===== config.mk =====
export PLATFORM = asap7
export DESIGN_NAME = if_fetch_stage
export DESIGN_NICKNAME = d
export VERILOG_FILES = /design/src/rtl/if_fetch_stage.sv
export SDC_FILE = /design/constraint.sdc
export NUM_CORES = 1
export LEC_CHECK = 0
export BUFFER_PORTS_ARGS = -buffer_cell BUFx4_ASAP7_75t_R
export CORE_MARGIN = 2.5
export CORE_UTILIZATION = 45
export CORNER = WC
export DETAILED_ROUTE_END_ITERATION = 10
export MAX_ROUTING_LAYER = M5
export PLACE_DENSITY_LB_ADDON = 0.2
export SLEW_MARGIN = 20
export SYNTH_ARGS = -nofsm -noshare
export SYNTH_HDL_FRONTEND = slang
export SYNTH_SLANG_ARGS = --single-unit

===== constraint.sdc =====
# times in ps, capacitances in fF
create_clock -name clk_IF -period 1205 [get_ports clk_IF]
set_clock_uncertainty 15 [all_clocks]
set_input_delay 180.75 -clock clk_IF [delete_from_list [all_inputs] [get_ports clk_IF]]
set_output_delay 180.75 -clock clk_IF [all_outputs]
set_load 1 [all_outputs]

===== src/rtl/if_fetch_stage.sv =====
// if_fetch_stage
// Instruction-fetch stage feeding the IF/ID pipeline register. Owns the fetch
// PC, keeps at most one instruction-memory request in flight (req/gnt/rvalid),
// parks a response in a one-entry skid buffer while IF/ID is stalled, and
// flushes on EX redirects, discarding any response that is still in flight.
//
// Ports
//   clk_IF          clock, rising edge
//   rst_IF          asynchronous reset, active low
//   stall_IF        IF/ID not accepting this cycle
//   redirect_IF     taken branch/jump from EX, flush fetch
//   redirect_PC_IF  redirect target (low two bits ignored)
//   imem_req_IF     fetch request
//   imem_addr_IF    fetch address
//   imem_gnt_IF     request accepted this cycle
//   imem_rvalid_IF  response data valid
//   imem_rdata_IF   response instruction
//   PC_out_IF       PC of the held instruction
//   inst_out_IF     held instruction (NOP_INST while invalid)
//   valid_out_IF    output slot holds a live instruction
//
// state | meaning
// ------+---------------------------------------------------------------
// REQ   | request driven at fetch_pc, waiting for gnt
// WAIT  | request granted, response outstanding
// HOLD  | response parked in skid, output slot full and stalled
// DROP  | response outstanding that must be discarded (redirected)

module if_fetch_stage #(
  parameter logic [31:0] RESET_PC = 32'h0000_0000,
  parameter logic [31:0] NOP_INST = 32'h0000_0013
) (
  input  logic        clk_IF,
  input  logic        rst_IF,
  input  logic        stall_IF,
  input  logic        redirect_IF,
  input  logic [31:0] redirect_PC_IF,
  output logic        imem_req_IF,
  output logic [31:0] imem_addr_IF,
  input  logic        imem_gnt_IF,
  input  logic        imem_rvalid_IF,
  input  logic [31:0] imem_rdata_IF,
  output logic [31:0] PC_out_IF,
  output logic [31:0] inst_out_IF,
  output logic        valid_out_IF
);

  localparam logic [1:0] ST_REQ  = 2'd0;
  localparam logic [1:0] ST_WAIT = 2'd1;
  localparam logic [1:0] ST_HOLD = 2'd2;
  localparam logic [1:0] ST_DROP = 2'd3;

  logic [1:0]  state_q, state_d;
  logic [31:0] fetch_pc_q, fetch_pc_d;
  logic [31:0] req_pc_q, req_pc_d;
  logic [31:0] skid_pc_q, skid_pc_d;
  logic [31:0] skid_inst_q, skid_inst_d;
  logic [31:0] pc_out_q, pc_out_d;
  logic [31:0] inst_out_q, inst_out_d;
  logic        valid_out_q, valid_out_d;

  logic [31:0] target;
  logic        load;
  logic [31:0] load_pc;
  logic [31:0] load_inst;

  assign target = {redirect_PC_IF[31:2], 2'b00};

  always_comb begin
    state_d     = state_q;
    fetch_pc_d  = fetch_pc_q;
    req_pc_d    = req_pc_q;
    skid_pc_d   = skid_pc_q;
    skid_inst_d = skid_inst_q;
    load        = 1'b0;
    load_pc     = req_pc_q;
    load_inst   = imem_rdata_IF;

    case (state_q)
      ST_REQ: begin
        if (imem_gnt_IF) begin
          if (redirect_IF) begin
            // Granted request is already stale; its response must be eaten.
            state_d    = ST_DROP;
            fetch_pc_d = target;
          end else begin
            state_d    = ST_WAIT;
            req_pc_d   = fetch_pc_q;
            fetch_pc_d = fetch_pc_q + 32'd4;
          end
        end else if (redirect_IF) begin
          fetch_pc_d = target;
        end
      end
      ST_WAIT: begin
        if (imem_rvalid_IF) begin
          if (redirect_IF) begin
            state_d    = ST_REQ;
            fetch_pc_d = target;
          end else if (!valid_out_q || !stall_IF) begin
            state_d = ST_REQ;
            load    = 1'b1;
          end else begin
            state_d     = ST_HOLD;
            skid_pc_d   = req_pc_q;
            skid_inst_d = imem_rdata_IF;
          end
        end else if (redirect_IF) begin
          state_d    = ST_DROP;
          fetch_pc_d = target;
        end
      end
      ST_HOLD: begin
        if (redirect_IF) begin
          state_d    = ST_REQ;
          fetch_pc_d = target;
        end else if (!stall_IF) begin
          state_d   = ST_REQ;
          load      = 1'b1;
          load_pc   = skid_pc_q;
          load_inst = skid_inst_q;
        end
      end
      ST_DROP: begin
        // Only one response can be pending, so a further redirect just
        // retargets the fetch PC.
        if (redirect_IF) fetch_pc_d = target;
        if (imem_rvalid_IF) state_d = ST_REQ;
      end
      default: state_d = ST_REQ;
    endcase
  end

  // Output slot: redirect flush beats a load, a load beats drain on !stall.
  always_comb begin
    pc_out_d    = pc_out_q;
    inst_out_d  = inst_out_q;
    valid_out_d = valid_out_q;
    if (redirect_IF) begin
      pc_out_d    = 32'd0;
      inst_out_d  = NOP_INST;
      valid_out_d = 1'b0;
    end else if (load) begin
      pc_out_d    = load_pc;
      inst_out_d  = load_inst;
      valid_out_d = 1'b1;
    end else if (!stall_IF) begin
      inst_out_d  = NOP_INST;
      valid_out_d = 1'b0;
    end
  end

  always_ff @(posedge clk_IF or negedge rst_IF) begin
    if (!rst_IF) begin
      state_q     <= ST_REQ;
      fetch_pc_q  <= RESET_PC;
      req_pc_q    <= 32'd0;
      skid_pc_q   <= 32'd0;
      skid_inst_q <= 32'd0;
      pc_out_q    <= 32'd0;
      inst_out_q  <= NOP_INST;
      valid_out_q <= 1'b0;
    end else begin
      state_q     <= state_d;
      fetch_pc_q  <= fetch_pc_d;
      req_pc_q    <= req_pc_d;
      skid_pc_q   <= skid_pc_d;
      skid_inst_q <= skid_inst_d;
      pc_out_q    <= pc_out_d;
      inst_out_q  <= inst_out_d;
      valid_out_q <= valid_out_d;
    end
  end

  assign imem_req_IF  = (state_q == ST_REQ);
  assign imem_addr_IF = fetch_pc_q;
  assign PC_out_IF    = pc_out_q;
  assign inst_out_IF  = inst_out_q;
  assign valid_out_IF = valid_out_q;

endmodule


; ---- Word-level counts from Yosys, hierarchy flattened
; Cells that the tools add are included.
; Widths: inputs -> output; s select.
[classes]
add_sub_neg = 1
mul = 0
div = 0
n_lt_le_gt_ge = 0
n_eq_ne = 8
shift = 0
n_mux = 32
bitwise = 2
n_reduce_logical = 9
[ops]
columns = cell, count
row1 = $mux 32, 12
row2 = $pmux 32 s2, 1
row3 = $add 32x3->32 const B, 1
row4 = $mux 2, 9
row5 = $mux 1, 8
row6 = $pmux 2 s4, 1
row7 = $reduce_and 4->1, 2
row8 = $ne 3x3->1 const B, 2
row9 = $eq 2x2->1 const B, 2
row10 = $ne 3x1->1 const B, 1
row11 = $reduce_and 3->1, 1
row12 = $reduce_or 3->1, 1
row13 = $eq 2x1->1 const B, 1
row14 = $logic_not 1->1, 2
row15 = $logic_not 2->1, 1
row16 = $ne 2x1->1 const B, 1
row17 = $ne 2x2->1 const B, 1
row18 = $not 1->1, 2
row19 = $pmux 1 s2, 1
row20 = $reduce_bool 2->1, 1
row21 = $logic_or 1x1->1, 1
[totals]
regBits = 195
latchBits = 0
mem_bits_rw = 0
rom_bits = 0
output_inout_bits = 98
wordCells = 60
n_memories = 0

; ---- Depth between registers and ports, before layout
; Gate-level depths: netlist (run 1).
[logic_depth]
word_depth = 8
mapped_depth = 9
mapped_depth_nobuf = 5

; ---- Least setup slack after synthesis (run 1)
; Ideal clock, no wire load.
[synth_timing]
kind = input port to flip-flop
from = in redirect_IF
to = reg skid_inst_q[0]
setup_time_ps = 34.8
t_arrival_ps = 471.2
required_time_ps = 1155.2
slack_ps = 684.0
cell_stages = 7
cell_sequence = BUFx2 > INVx1 > AND4x1 > BUFx2 > BUFx2 > BUFx3 > AO21x1
[synth_via]
elab_chain_cells = 2
[synth_rtl]
columns = item, line
row1 = "start, declared", 36  ; input logic redirect_IF,
row2 = $not 1->1 (no line), --
row3 = $reduce_and 4->1 (no line), --
row4 = "end signal, assigned", 168  ; skid_inst_q <= skid_inst_d;
row5 = "end, declared", 57  ; logic [31:0] skid_inst_q, skid_inst_d;
; No other way between the ends.
; A chain may end at the register's enable or synchronous reset.

; ---- Worst setup path after layout (run 1)
[layout_timing]
from = reg state_q[1]
to = reg pc_out_q[20], in the netlist PC_out_IF[20]
[layout_via]
elab_chain_cells = 4
[layout_rtl]
columns = item, line
row1 = "start, declared", 53  ; logic [1:0] state_q, state_d;
row2 = "start signal, assigned", 164  ; state_q <= state_d;
row3 = $eq 2x2->1, 79  ; case (state_q)
row4 = $mux 32, 79
row5 = $mux 32, 143  ; end else if (load) begin
row6 = $mux 32, 139  ; if (redirect_IF) begin
row7 = "end signal, assigned", 169  ; pc_out_q <= pc_out_d;
row8 = "end, declared", 58  ; logic [31:0] pc_out_q, pc_out_d;
; Parallel ways exist; a longest one is shown, timed or not. The select of a mux whose other input is x is not followed.

==> results of run 1 <==
cells by family (layout without fill, tap and decap cells):
| group | after synthesis | count (layout) | share of synthesized area (%) |
|---|---|---|---|
| AO/OA/AOI/OAI | 275 | 275 | 20.4 |
| AND/OR/NAND/NOR | 276 | 276 | 17.2 |
| flip-flops | 195 | 195 | 51.6 |
| buffers and inverters | 199 | 314 | 8.12 |
| other | 1 | 195 | 0.0305 |
| XOR/XNOR | 24 | 24 | 2.69 |
flip-flops by register name, summed over array words and instances (netlist names):
signal        count
PC_out_IF        32
imem_addr_IF     32
inst_out_IF      32
req_pc_q         32
skid_inst_q      32
skid_pc_q        32
state_q           2
valid_out_IF      1
cell type report:
cell class	count	share of cell area [%]
clock buffer	21	2.34
clock inverter	9	0.518
inverter	102	2.61
multi-input combinational	575	33.5
sequential	195	43.0
tap	130	2.21
tie	195	4.96
timing repair buffer	182	10.8
worst max-delay path: stages (launching register included):
cell	delay [ps]
DFFASRHQNx1	124
INVx1	39
AND3x1	109
AO21x1	49
BUFx2	85
AND2x2	89
BUFx2	106
AO21x1	48
cell usage after synthesis:
cell type	count	area, sq um
AND2x2	67	5.86
AND3x1	33	2.89
AND4x1	2	0.204
AO21x1	99	8.66
AO22x1	1	0.131
AO32x1	29	3.38
AOI211x1	8	1.40
AOI21x1	33	3.85
AOI22x1	3	0.437
BUFx2	94	6.85
BUFx3	2	0.175
BUFx6f	1	0.146
DFFASRHQNx1	195	73.9
INVx1	102	4.46
NAND2x1	64	5.60
NAND3x1	1	0.160
NOR2x1	39	3.41
OA211x2	2	0.233
OA21x2	40	4.08
OAI21x1	60	7.00
OR2x2	28	2.45
OR3x1	23	2.01
OR4x1	13	1.33
OR5x1	6	0.700
TIEHIx1	1	0.0437
XNOR2x2	24	3.85
stage by stage:
step,hold slack (ps),area (sq um)
5_1_grt,50.1,172
3_3_place_gp,66.8,167
3_5_place_dp,68.2,167
4_1_cts,56.3,171
6_report,48.7,172
2_1_floorplan,64.4,152
per-layer routing:
metal / wire length (microns) / vias to the layer above
M4: 311 / 122
M2: 1310 / 5388
M5: 148 / 0
M3: 1490 / 525
M6: 0 / 0
M1: - / 3572
M7: 0 / -
final timing paths:
kind,startpoint,endpoint,slack [ps]
max,state_q[1]$_DFFE_PN0P_,PC_out_IF[20]$_DFFE_PN0P_,488
min,rst_IF,PC_out_IF[16]$_DFFE_PN0P_,49
max reg2reg,state_q[1]$_DFFE_PN0P_,PC_out_IF[20]$_DFFE_PN0P_,488
min reg2reg,skid_pc_q[1]$_DFFE_PN0P_,skid_pc_q[1]$_DFFE_PN0P_,67
max in group asynchronous,rst_IF,inst_out_IF[0]$_DFFE_PN1P_,872
min in group clk_IF,imem_rvalid_IF,state_q[0]$_DFFE_PN0P_,62
power by group through the flow:
stage / registers (mW) / clock network (mW) / logic [mW]
6_report: 0.243 / 0.113 / 0.198
3_5_place_dp: 0.247 / 0 / 0.198
5_1_grt: 0.247 / 0.120 / 0.210
3_3_place_gp: 0.246 / 0 / 0.197
2_1_floorplan: 0.241 / 0 / 0.153
4_1_cts: 0.243 / 0.115 / 0.199
==> results.json, run 1 <==
{
  "status": "completed",
  "final_util_pct": 55.1,
  "ant_nets": 0,
  "maxSlewHeadroom_pct": 23.1,
  "synthCells": 970,
  "fill_cells": 1706,
  "htreeDepth": 4,
  "layout_min_cycle_time_ps": 717,
  "final_cell_mix": "195 x DFFASRHQNx1, 195 x TIEHIx1, 165 x BUFx4",
  "fin_setup_tns_ps": 0,
  "busiest_layer": "M2",
  "drive_above_1_share_pct": 29.2,
  "numPlacedInstances": 1377,
  "drt_iter0_drc": 321,
  "endpoint_kind": "flop",
  "ioPinCount": 168,
  "max_freq_ghz": 1.40,
  "die_h_microns": 22.8,
  "yosysWarningCount": 1,
  "cts_hold_buf": 0,
  "p_seq_share_pct": 43.9,
  "yosysSeqAreaShare_pct": 51.6,
  "hold_viol_final": 0,
  "r2r_cells": 7,
  "worstSkewPairLatency_ps": 127,
  "cts_buffers": 17,
  "syn_to_final_growth_pct": 20.0,
  "n_antenna_cell": 0,
  "maxCapViolCount": 0,
  "vdd_drop_max_mv": 1.12,
  "grt_pass1_wl_microns": 5010,
  "synth-seq-cells": 195,
  "rsz0062_at_grt": "no",
  "num_rows": 65,
  "critPathKind": "flop to flop",
  "finalSetupViolations": 0,
  "postCtsSetupRepairBufs": 0,
  "multi_input_area_sq_um": 57.6,
  "power_density_mw_per_mm2": 3230,
  "vias": 9607,
  "cts_resized": 0,
  "cts_tree": "done",
  "use_m4_pct": 2.88,
  "start_util_pct": 45.9,
  "drv_slew": 0,
  "viasPerCell": 6.82,
  "gp_congestion": 0.577,
  "clock-sinks": 195,
  "hp-class": "input pin to asynchronous set/reset pin",
  "routedWlPerCell_microns": 2.31,
  "path_clk_slew_ps": 27,
  "startpoint_type": "flop",
  "drcViolationCount": 0,
  "core_sq_um": 312,
  "dp_slack_ps": 415,
  "syn_area_per_cell_sq_um": 0.148,
  "setup_slack_ps": 488,
  "drtPass1Iterations": 4,
  "dieArea_sq_um": 522,
  "tightest_slew_ps": 246,
  "fin_crit_sh_pct": 59.5,
  "intPower_uw": 369,
  "grt_use_total_pct": 9.74,
  "die_w_microns": 22.8,
  "pwr-share-comb_pct": 35.7,
  "path_max_fanout": 30,
  "p_leak_nw": 1760,
  "io_buffers": 165,
  "finalPower_uw": 554,
  "detailed_place_hpwl_microns": 2300,
  "ys_types": 26,
  "grt_pass1_vias": 8617,
  "use_m2_pct": 17.5,
  "grt_max_degree": 80,
  "p_switching_uw": 183,
  "switching_share_pct": 33.0,
  "layout.cells.non_filler": 1409,
  "final-seq-area_sq_um": 73.9,
  "final_nets": 1338,
  "ctsLongestPathBuffers": 2,
  "syn_area_sq_um": 143,
  "clockRootBuffer": "BUFx4",
  "totalWireLength_microns": 3260,
  "crit_arrival_ps": 795,
  "clkPwrFrac_pct": 20.4,
  "grt_overflow": 0,
  "use_m3_pct": 13.9,
  "worstPathRequired_ps": 1284
}
Power figures use the tool's default switching activity.
==> inputs of run 2 (changes only) <==
- clock period: 1205 -> 740 ps (I/O delays scaled with it)
==> run 2 against run 1 <==
Against the previous run: first-iteration DRC count is 29% lower; combinational power rose by 62%; wire length up 0.21%; core utilization increased by 0.53 points; sequential cell count unchanged; sequential power increased by 63%; total power increased by 64%; via count up 0.79%; non-clock buffer count grew 8; sequential share of layout area fell by 0.41 points; fmax up 21%; final cell count increased by 0.71%; largest cell class unchanged.
==> results.json, run 2 (same netlist as run 1, synthesis figures left out) <==
{
  "syn_to_final_growth_pct": 21.1,
  "path_clk_slew_ps": 29,
  "hold_viol_final": 0,
  "maxCapViolCount": 0,
  "final_cell_area_sq_um": 173,
  "crit_path_top_delay_cell": "DFFASRHQNx1",
  "p_seq_share_pct": 43.8,
  "io_buffers": 165,
  "final_cell_mix": "195 x DFFASRHQNx1, 195 x TIEHIx1, 165 x BUFx4",
  "cts_resized": 0,
  "crit_arrival_ps": 673,
  "clock-sinks": 195,
  "startpoint_type": "flop",
  "p_switching_uw": 302,
  "routedWlPerCell_microns": 2.30,
  "worstPathRequired_ps": 819,
  "cts_tree": "done",
  "totalWireLength_microns": 3260,
  "max_freq_ghz": 1.68,
  "finalSetupViolations": 0,
  "critPathKind": "flop to flop",
  "die_w_microns": 22.8,
  "placed_area_sq_um": 167,
  "grt_use_total_pct": 9.76,
  "cts_buffers": 17,
  "fin_setup_tns_ps": 0,
  "vias": 9683,
  "dp_slack_ps": 154,
  "max_stage_delay_ps": 132,
  "worstSkewPairLatency_ps": 126,
  "final_util_pct": 55.6,
  "die_h_microns": 22.8,
  "grt_pass1_wl_microns": 5030,
  "drv_slew": 0,
  "p_leak_nw": 1790,
  "pwr-share-comb_pct": 35.4,
  "fill_cells": 1653,
  "vdd_drop_max_mv": 1.76,
  "maxSlewHeadroom_pct": 22.9,
  "drtPass1Iterations": 4,
  "final-seq-area_sq_um": 73.9,
  "ioPinCount": 168,
  "multi_input_area_sq_um": 57.6,
  "dieArea_sq_um": 522,
  "setup_slack_ps": 146,
  "num_rows": 65,
  "switching_share_pct": 33.3,
  "endpoint_kind": "flop",
  "final_nets": 1346,
  "fin_crit_sh_pct": 80.3,
  "intPower_uw": 603,
  "cts_hold_buf": 2,
  "cp_cell_sequence": "INVx1 -> OR3x1 -> BUFx5 -> NAND2x1 -> OAI21x1 -> AO32x1",
  "tightest_slew_ps": 247,
  "r2r_slack_ps": 146,
  "clkPwrFrac_pct": 20.8,
  "postCtsSetupRepairBufs": 0,
  "ctsLongestPathBuffers": 2,
  "rsz0062_at_grt": "no",
  "clockRootBuffer": "BUFx4",
  "drt_iter0_drc": 228,
  "ant_nets": 0,
  "core_sq_um": 312,
  "gp_congestion": 0.570,
  "status": "completed",
  "grt_pass1_vias": 8590,
  "grt_overflow": 0,
  "drive_above_1_share_pct": 29.8,
  "detailed_place_hpwl_microns": 2310,
  "layout_min_cycle_time_ps": 594,
  "grt_max_degree": 87,
  "viasPerCell": 6.82,
  "path_max_fanout": 56,
  "worst_hold_slack_ps": 9.28,
  "power_density_mw_per_mm2": 5230,
  "hp-class": "input pin to flop",
  "start_util_pct": 45.9,
  "n_antenna_cell": 0,
  "drcViolationCount": 0,
  "htreeDepth": 4
}
## run 2: cell count changes in the layout (fill, tap and decap cells not counted), moves of 2 or more
cell | before | now
BUFx3 | 0 | 4
INVx6 | 4 | 2
BUFx6f | 1 | 5
CKINVDCx6p67 | 0 | 2
## run 2: cell type report
class / count / area share, %
clock buffer: 21 / 2.32
clock inverter: 11 / 1.01
inverter: 102 / 2.59
multi-input combinational: 575 / 33.2
sequential: 195 / 42.6
tap: 130 / 2.19
tie: 195 / 4.92
timing repair buffer: 190 / 11.1
## run 2: power by group through the flow
stage	combinational (mW)	clock, mW	sequential, mW
after CTS	0.323	0.192	0.397
after detailed placement	0.321	0	0.402
after global routing	0.342	0.199	0.402
after global placement	0.319	0	0.401
after floorplan	0.248	0	0.392
final	0.321	0.189	0.397
## run 2: per-stage QoR
| stage | cells | power [mW] |
|---|---|---|
| after floorplan | 1164 | 0.640 |
| after CTS | 1415 | 0.912 |
| after global routing | 1419 | 0.943 |
| after global placement | 1381 | 0.720 |
| final | 1419 | 0.907 |
| after detailed placement | 1381 | 0.723 |
## run 2: critical path, delay by kind of cell, from the launching register on
kind,cells,cell delay [ps]
flops,1,132
simple gates,2,139
compound gates,2,61
buf+inv,2,178
## run 2: worst paths after layout
kind | startpoint | to | depth (start not counted)
worst min register to register | skid_pc_q[8]$_DFFE_PN0P_ | skid_pc_q[8]$_DFFE_PN0P_ | 1
min in group asynchronous | rst_IF | PC_out_IF[11]$_DFFE_PN0P_ | 3
worst max-delay path | state_q[0]$_DFFE_PN0P_ | inst_out_IF[10]$_DFFE_PN0P_ | 6
max in group asynchronous | rst_IF | skid_pc_q[9]$_DFFE_PN0P_ | 4
worst min-delay path | imem_rdata_IF[30] | skid_inst_q[30]$_DFFE_PN0P_ | 2
worst max register to register | state_q[0]$_DFFE_PN0P_ | inst_out_IF[10]$_DFFE_PN0P_ | 6
## run 2: layer usage
layer	wire (microns)	global-route usage, %
M2	1290	17.5
M3	1490	13.6
M4	322	2.94
M5	164	2.76
M6	0	-
M7	0	-
==> inputs of run 3 (changes only) <==
- clock period: 740 -> 495 ps (I/O delays scaled with it)
==> run 3 against run 2 <==
Against the previous run: hold slack lost 4.2 ps; sequential share of layout area fell by 2.3 points; critical path depth did not move; critical path type unchanged; highest routed layer unchanged.
==> results.json, run 3 (same netlist as run 1, synthesis figures left out) <==
{
  "status": "completed",
  "vias": 10298,
  "drv_slew": 0,
  "n_antenna_cell": 0,
  "fin_crit_sh_pct": 99.2,
  "grt_max_degree": 74,
  "crit_path_top_delay_cell": "DFFASRHQNx1",
  "worstSkewPairLatency_ps": 128,
  "hp-class": "input pin to flop",
  "path_clk_slew_ps": 27,
  "crit_arrival_ps": 571,
  "drtPass1Iterations": 4,
  "grt_pass1_wl_microns": 5270,
  "core_sq_um": 312,
  "fill_cells": 1672,
  "drt_iter0_drc": 359,
  "die_h_microns": 22.8,
  "htreeDepth": 4,
  "p_leak_nw": 1930,
  "path_delay_family": "simple AND/OR/NAND/NOR gates",
  "numPlacedInstances": 1405,
  "ant_nets": 0,
  "grt_use_total_pct": 10.2,
  "maxCapViolCount": 0,
  "grt_overflow": 0,
  "vdd_drop_max_mv": 2.55,
  "syn_to_final_growth_pct": 28.1,
  "ctsLongestPathBuffers": 2,
  "clockRootBuffer": "BUFx4",
  "intPower_uw": 910,
  "clkPwrFrac_pct": 20.4,
  "final_cell_mix": "195 x DFFASRHQNx1, 195 x TIEHIx1, 166 x BUFx4",
  "p_seq_share_pct": 43.0,
  "worst-path-buf-inv": 1,
  "hold_viol_final": 0,
  "routedWlPerCell_microns": 2.18,
  "cp_cell_sequence": "OR5x1 -> OR4x1 -> BUFx6f -> OR4x1 -> XNOR2x2 -> AO21x1",
  "rsz0062_at_grt": "no",
  "layout_min_cycle_time_ps": 491,
  "clock-sinks": 195,
  "max_freq_ghz": 2.04,
  "cts_tree": "done",
  "num_rows": 65,
  "worst_hold_slack_ps": 5.11,
  "finalSetupViolations": 0,
  "tightest_slew_ps": 190,
  "cp_common_cell": "OR4x1",
  "cts_buffers": 17,
  "final_nets": 1475,
  "power_density_mw_per_mm2": 7460,
  "switching_share_pct": 33.4,
  "ioPinCount": 168,
  "gp_congestion": 0.586,
  "maxSlewHeadroom_pct": 40.6,
  "io_buffers": 165,
  "detailed_place_hpwl_microns": 2400,
  "endpoint_kind": "flop",
  "viasPerCell": 6.65,
  "max_stage_delay_ps": 96,
  "drcViolationCount": 0,
  "worstPathRequired_ps": 575,
  "die_w_microns": 22.8,
  "p_switching_uw": 457,
  "pwr-share-comb_pct": 36.6,
  "drive_above_1_share_pct": 36.2,
  "critPathKind": "flop to flop",
  "placed_area_sq_um": 169,
  "layout.cells.non_filler": 1548,
  "grt_pass1_vias": 9255,
  "dieArea_sq_um": 522,
  "start_util_pct": 45.9,
  "startpoint_type": "flop",
  "totalWireLength_microns": 3380,
  "path_max_fanout": 8,
  "final_cell_area_sq_um": 184
}
-- run 3: final timing paths --
kind | endpoint | cells past startpoint | slack [ps] | start
min | state_q[0]$_DFFE_PN0P_ | 4 | 5 | imem_rvalid_IF
min in group asynchronous | inst_out_IF[1]$_DFFE_PN1P_ | 5 | 33 | rst_IF
max reg2reg | imem_addr_IF[18]$_DFF_PN0_ | 6 | 4 | imem_addr_IF[2]$_DFF_PN0_
max in group asynchronous | skid_inst_q[20]$_DFFE_PN0P_ | 5 | 329 | rst_IF
min reg2reg | skid_pc_q[31]$_DFFE_PN0P_ | 1 | 67 | skid_pc_q[31]$_DFFE_PN0P_
max | imem_addr_IF[18]$_DFF_PN0_ | 6 | 4 | imem_addr_IF[2]$_DFF_PN0_
-- run 3: power groups by stage --
| stage | registers, mW | logic (mW) | clock network (mW) |
|---|---|---|---|
| floorplan | 0.585 | 0.371 | 0 |
| global placement | 0.596 | 0.490 | 0 |
| detailed placement | 0.597 | 0.494 | 0 |
| CTS | 0.589 | 0.509 | 0.282 |
| global route | 0.597 | 0.534 | 0.294 |
| finish | 0.589 | 0.501 | 0.279 |
-- run 3: worst reg2reg max path, stage by stage, from the launching register on --
cell	delay (ps)
DFFASRHQNx1	96
OR5x1	89
OR4x1	82
BUFx6f	43
OR4x1	61
XNOR2x2	45
AO21x1	28
-- run 3: layout make-up --
type | count | area, sq um | area share, %
clock buffers | 21 | 3.86 | 2.11
multi-input cells | 575 | 57.6 | 31.4
tie cells | 195 | 8.53 | 4.65
inverters | 102 | 4.49 | 2.45
clock inverters | 11 | 2.00 | 1.09
flip-flops and latches | 195 | 73.9 | 40.3
well taps | 130 | 3.79 | 2.07
repair buffers | 319 | 29.3 | 16.0
-- run 3: metrics by stage --
| step | utilization (%) | power, mW | setup WS (ps) | TNS, ps |
|---|---|---|---|---|
| 2_1_floorplan | - | 0.956 | -17.9 | -20.1 |
| 3_3_place_gp | 54.3 | 1.09 | 11.9 | 0 |
| 6_report | 58.9 | 1.37 | 4.09 | 0 |
| 4_1_cts | 58.8 | 1.38 | 6.73 | 0 |
| 5_1_grt | 58.9 | 1.43 | 1.15 | 0 |
| 3_5_place_dp | 54.3 | 1.09 | 12.1 | 0 |
-- run 3: metal layers --
metal	wire, microns	global-route usage (%)	up-vias
M7	0	-	-
M6	0	-	0
M5	137	2.27	0
M4	385	3.27	122
M3	1590	15.0	603
M2	1260	17.8	5725
M1	-	-	3848
-- run 3: repair_timing --
action,4_1_cts,5_1_grt
setup buffers,0,2
hold buffers,109,0
endpoints found under the hold margin,143,0
endpoints found under the setup margin,0,5
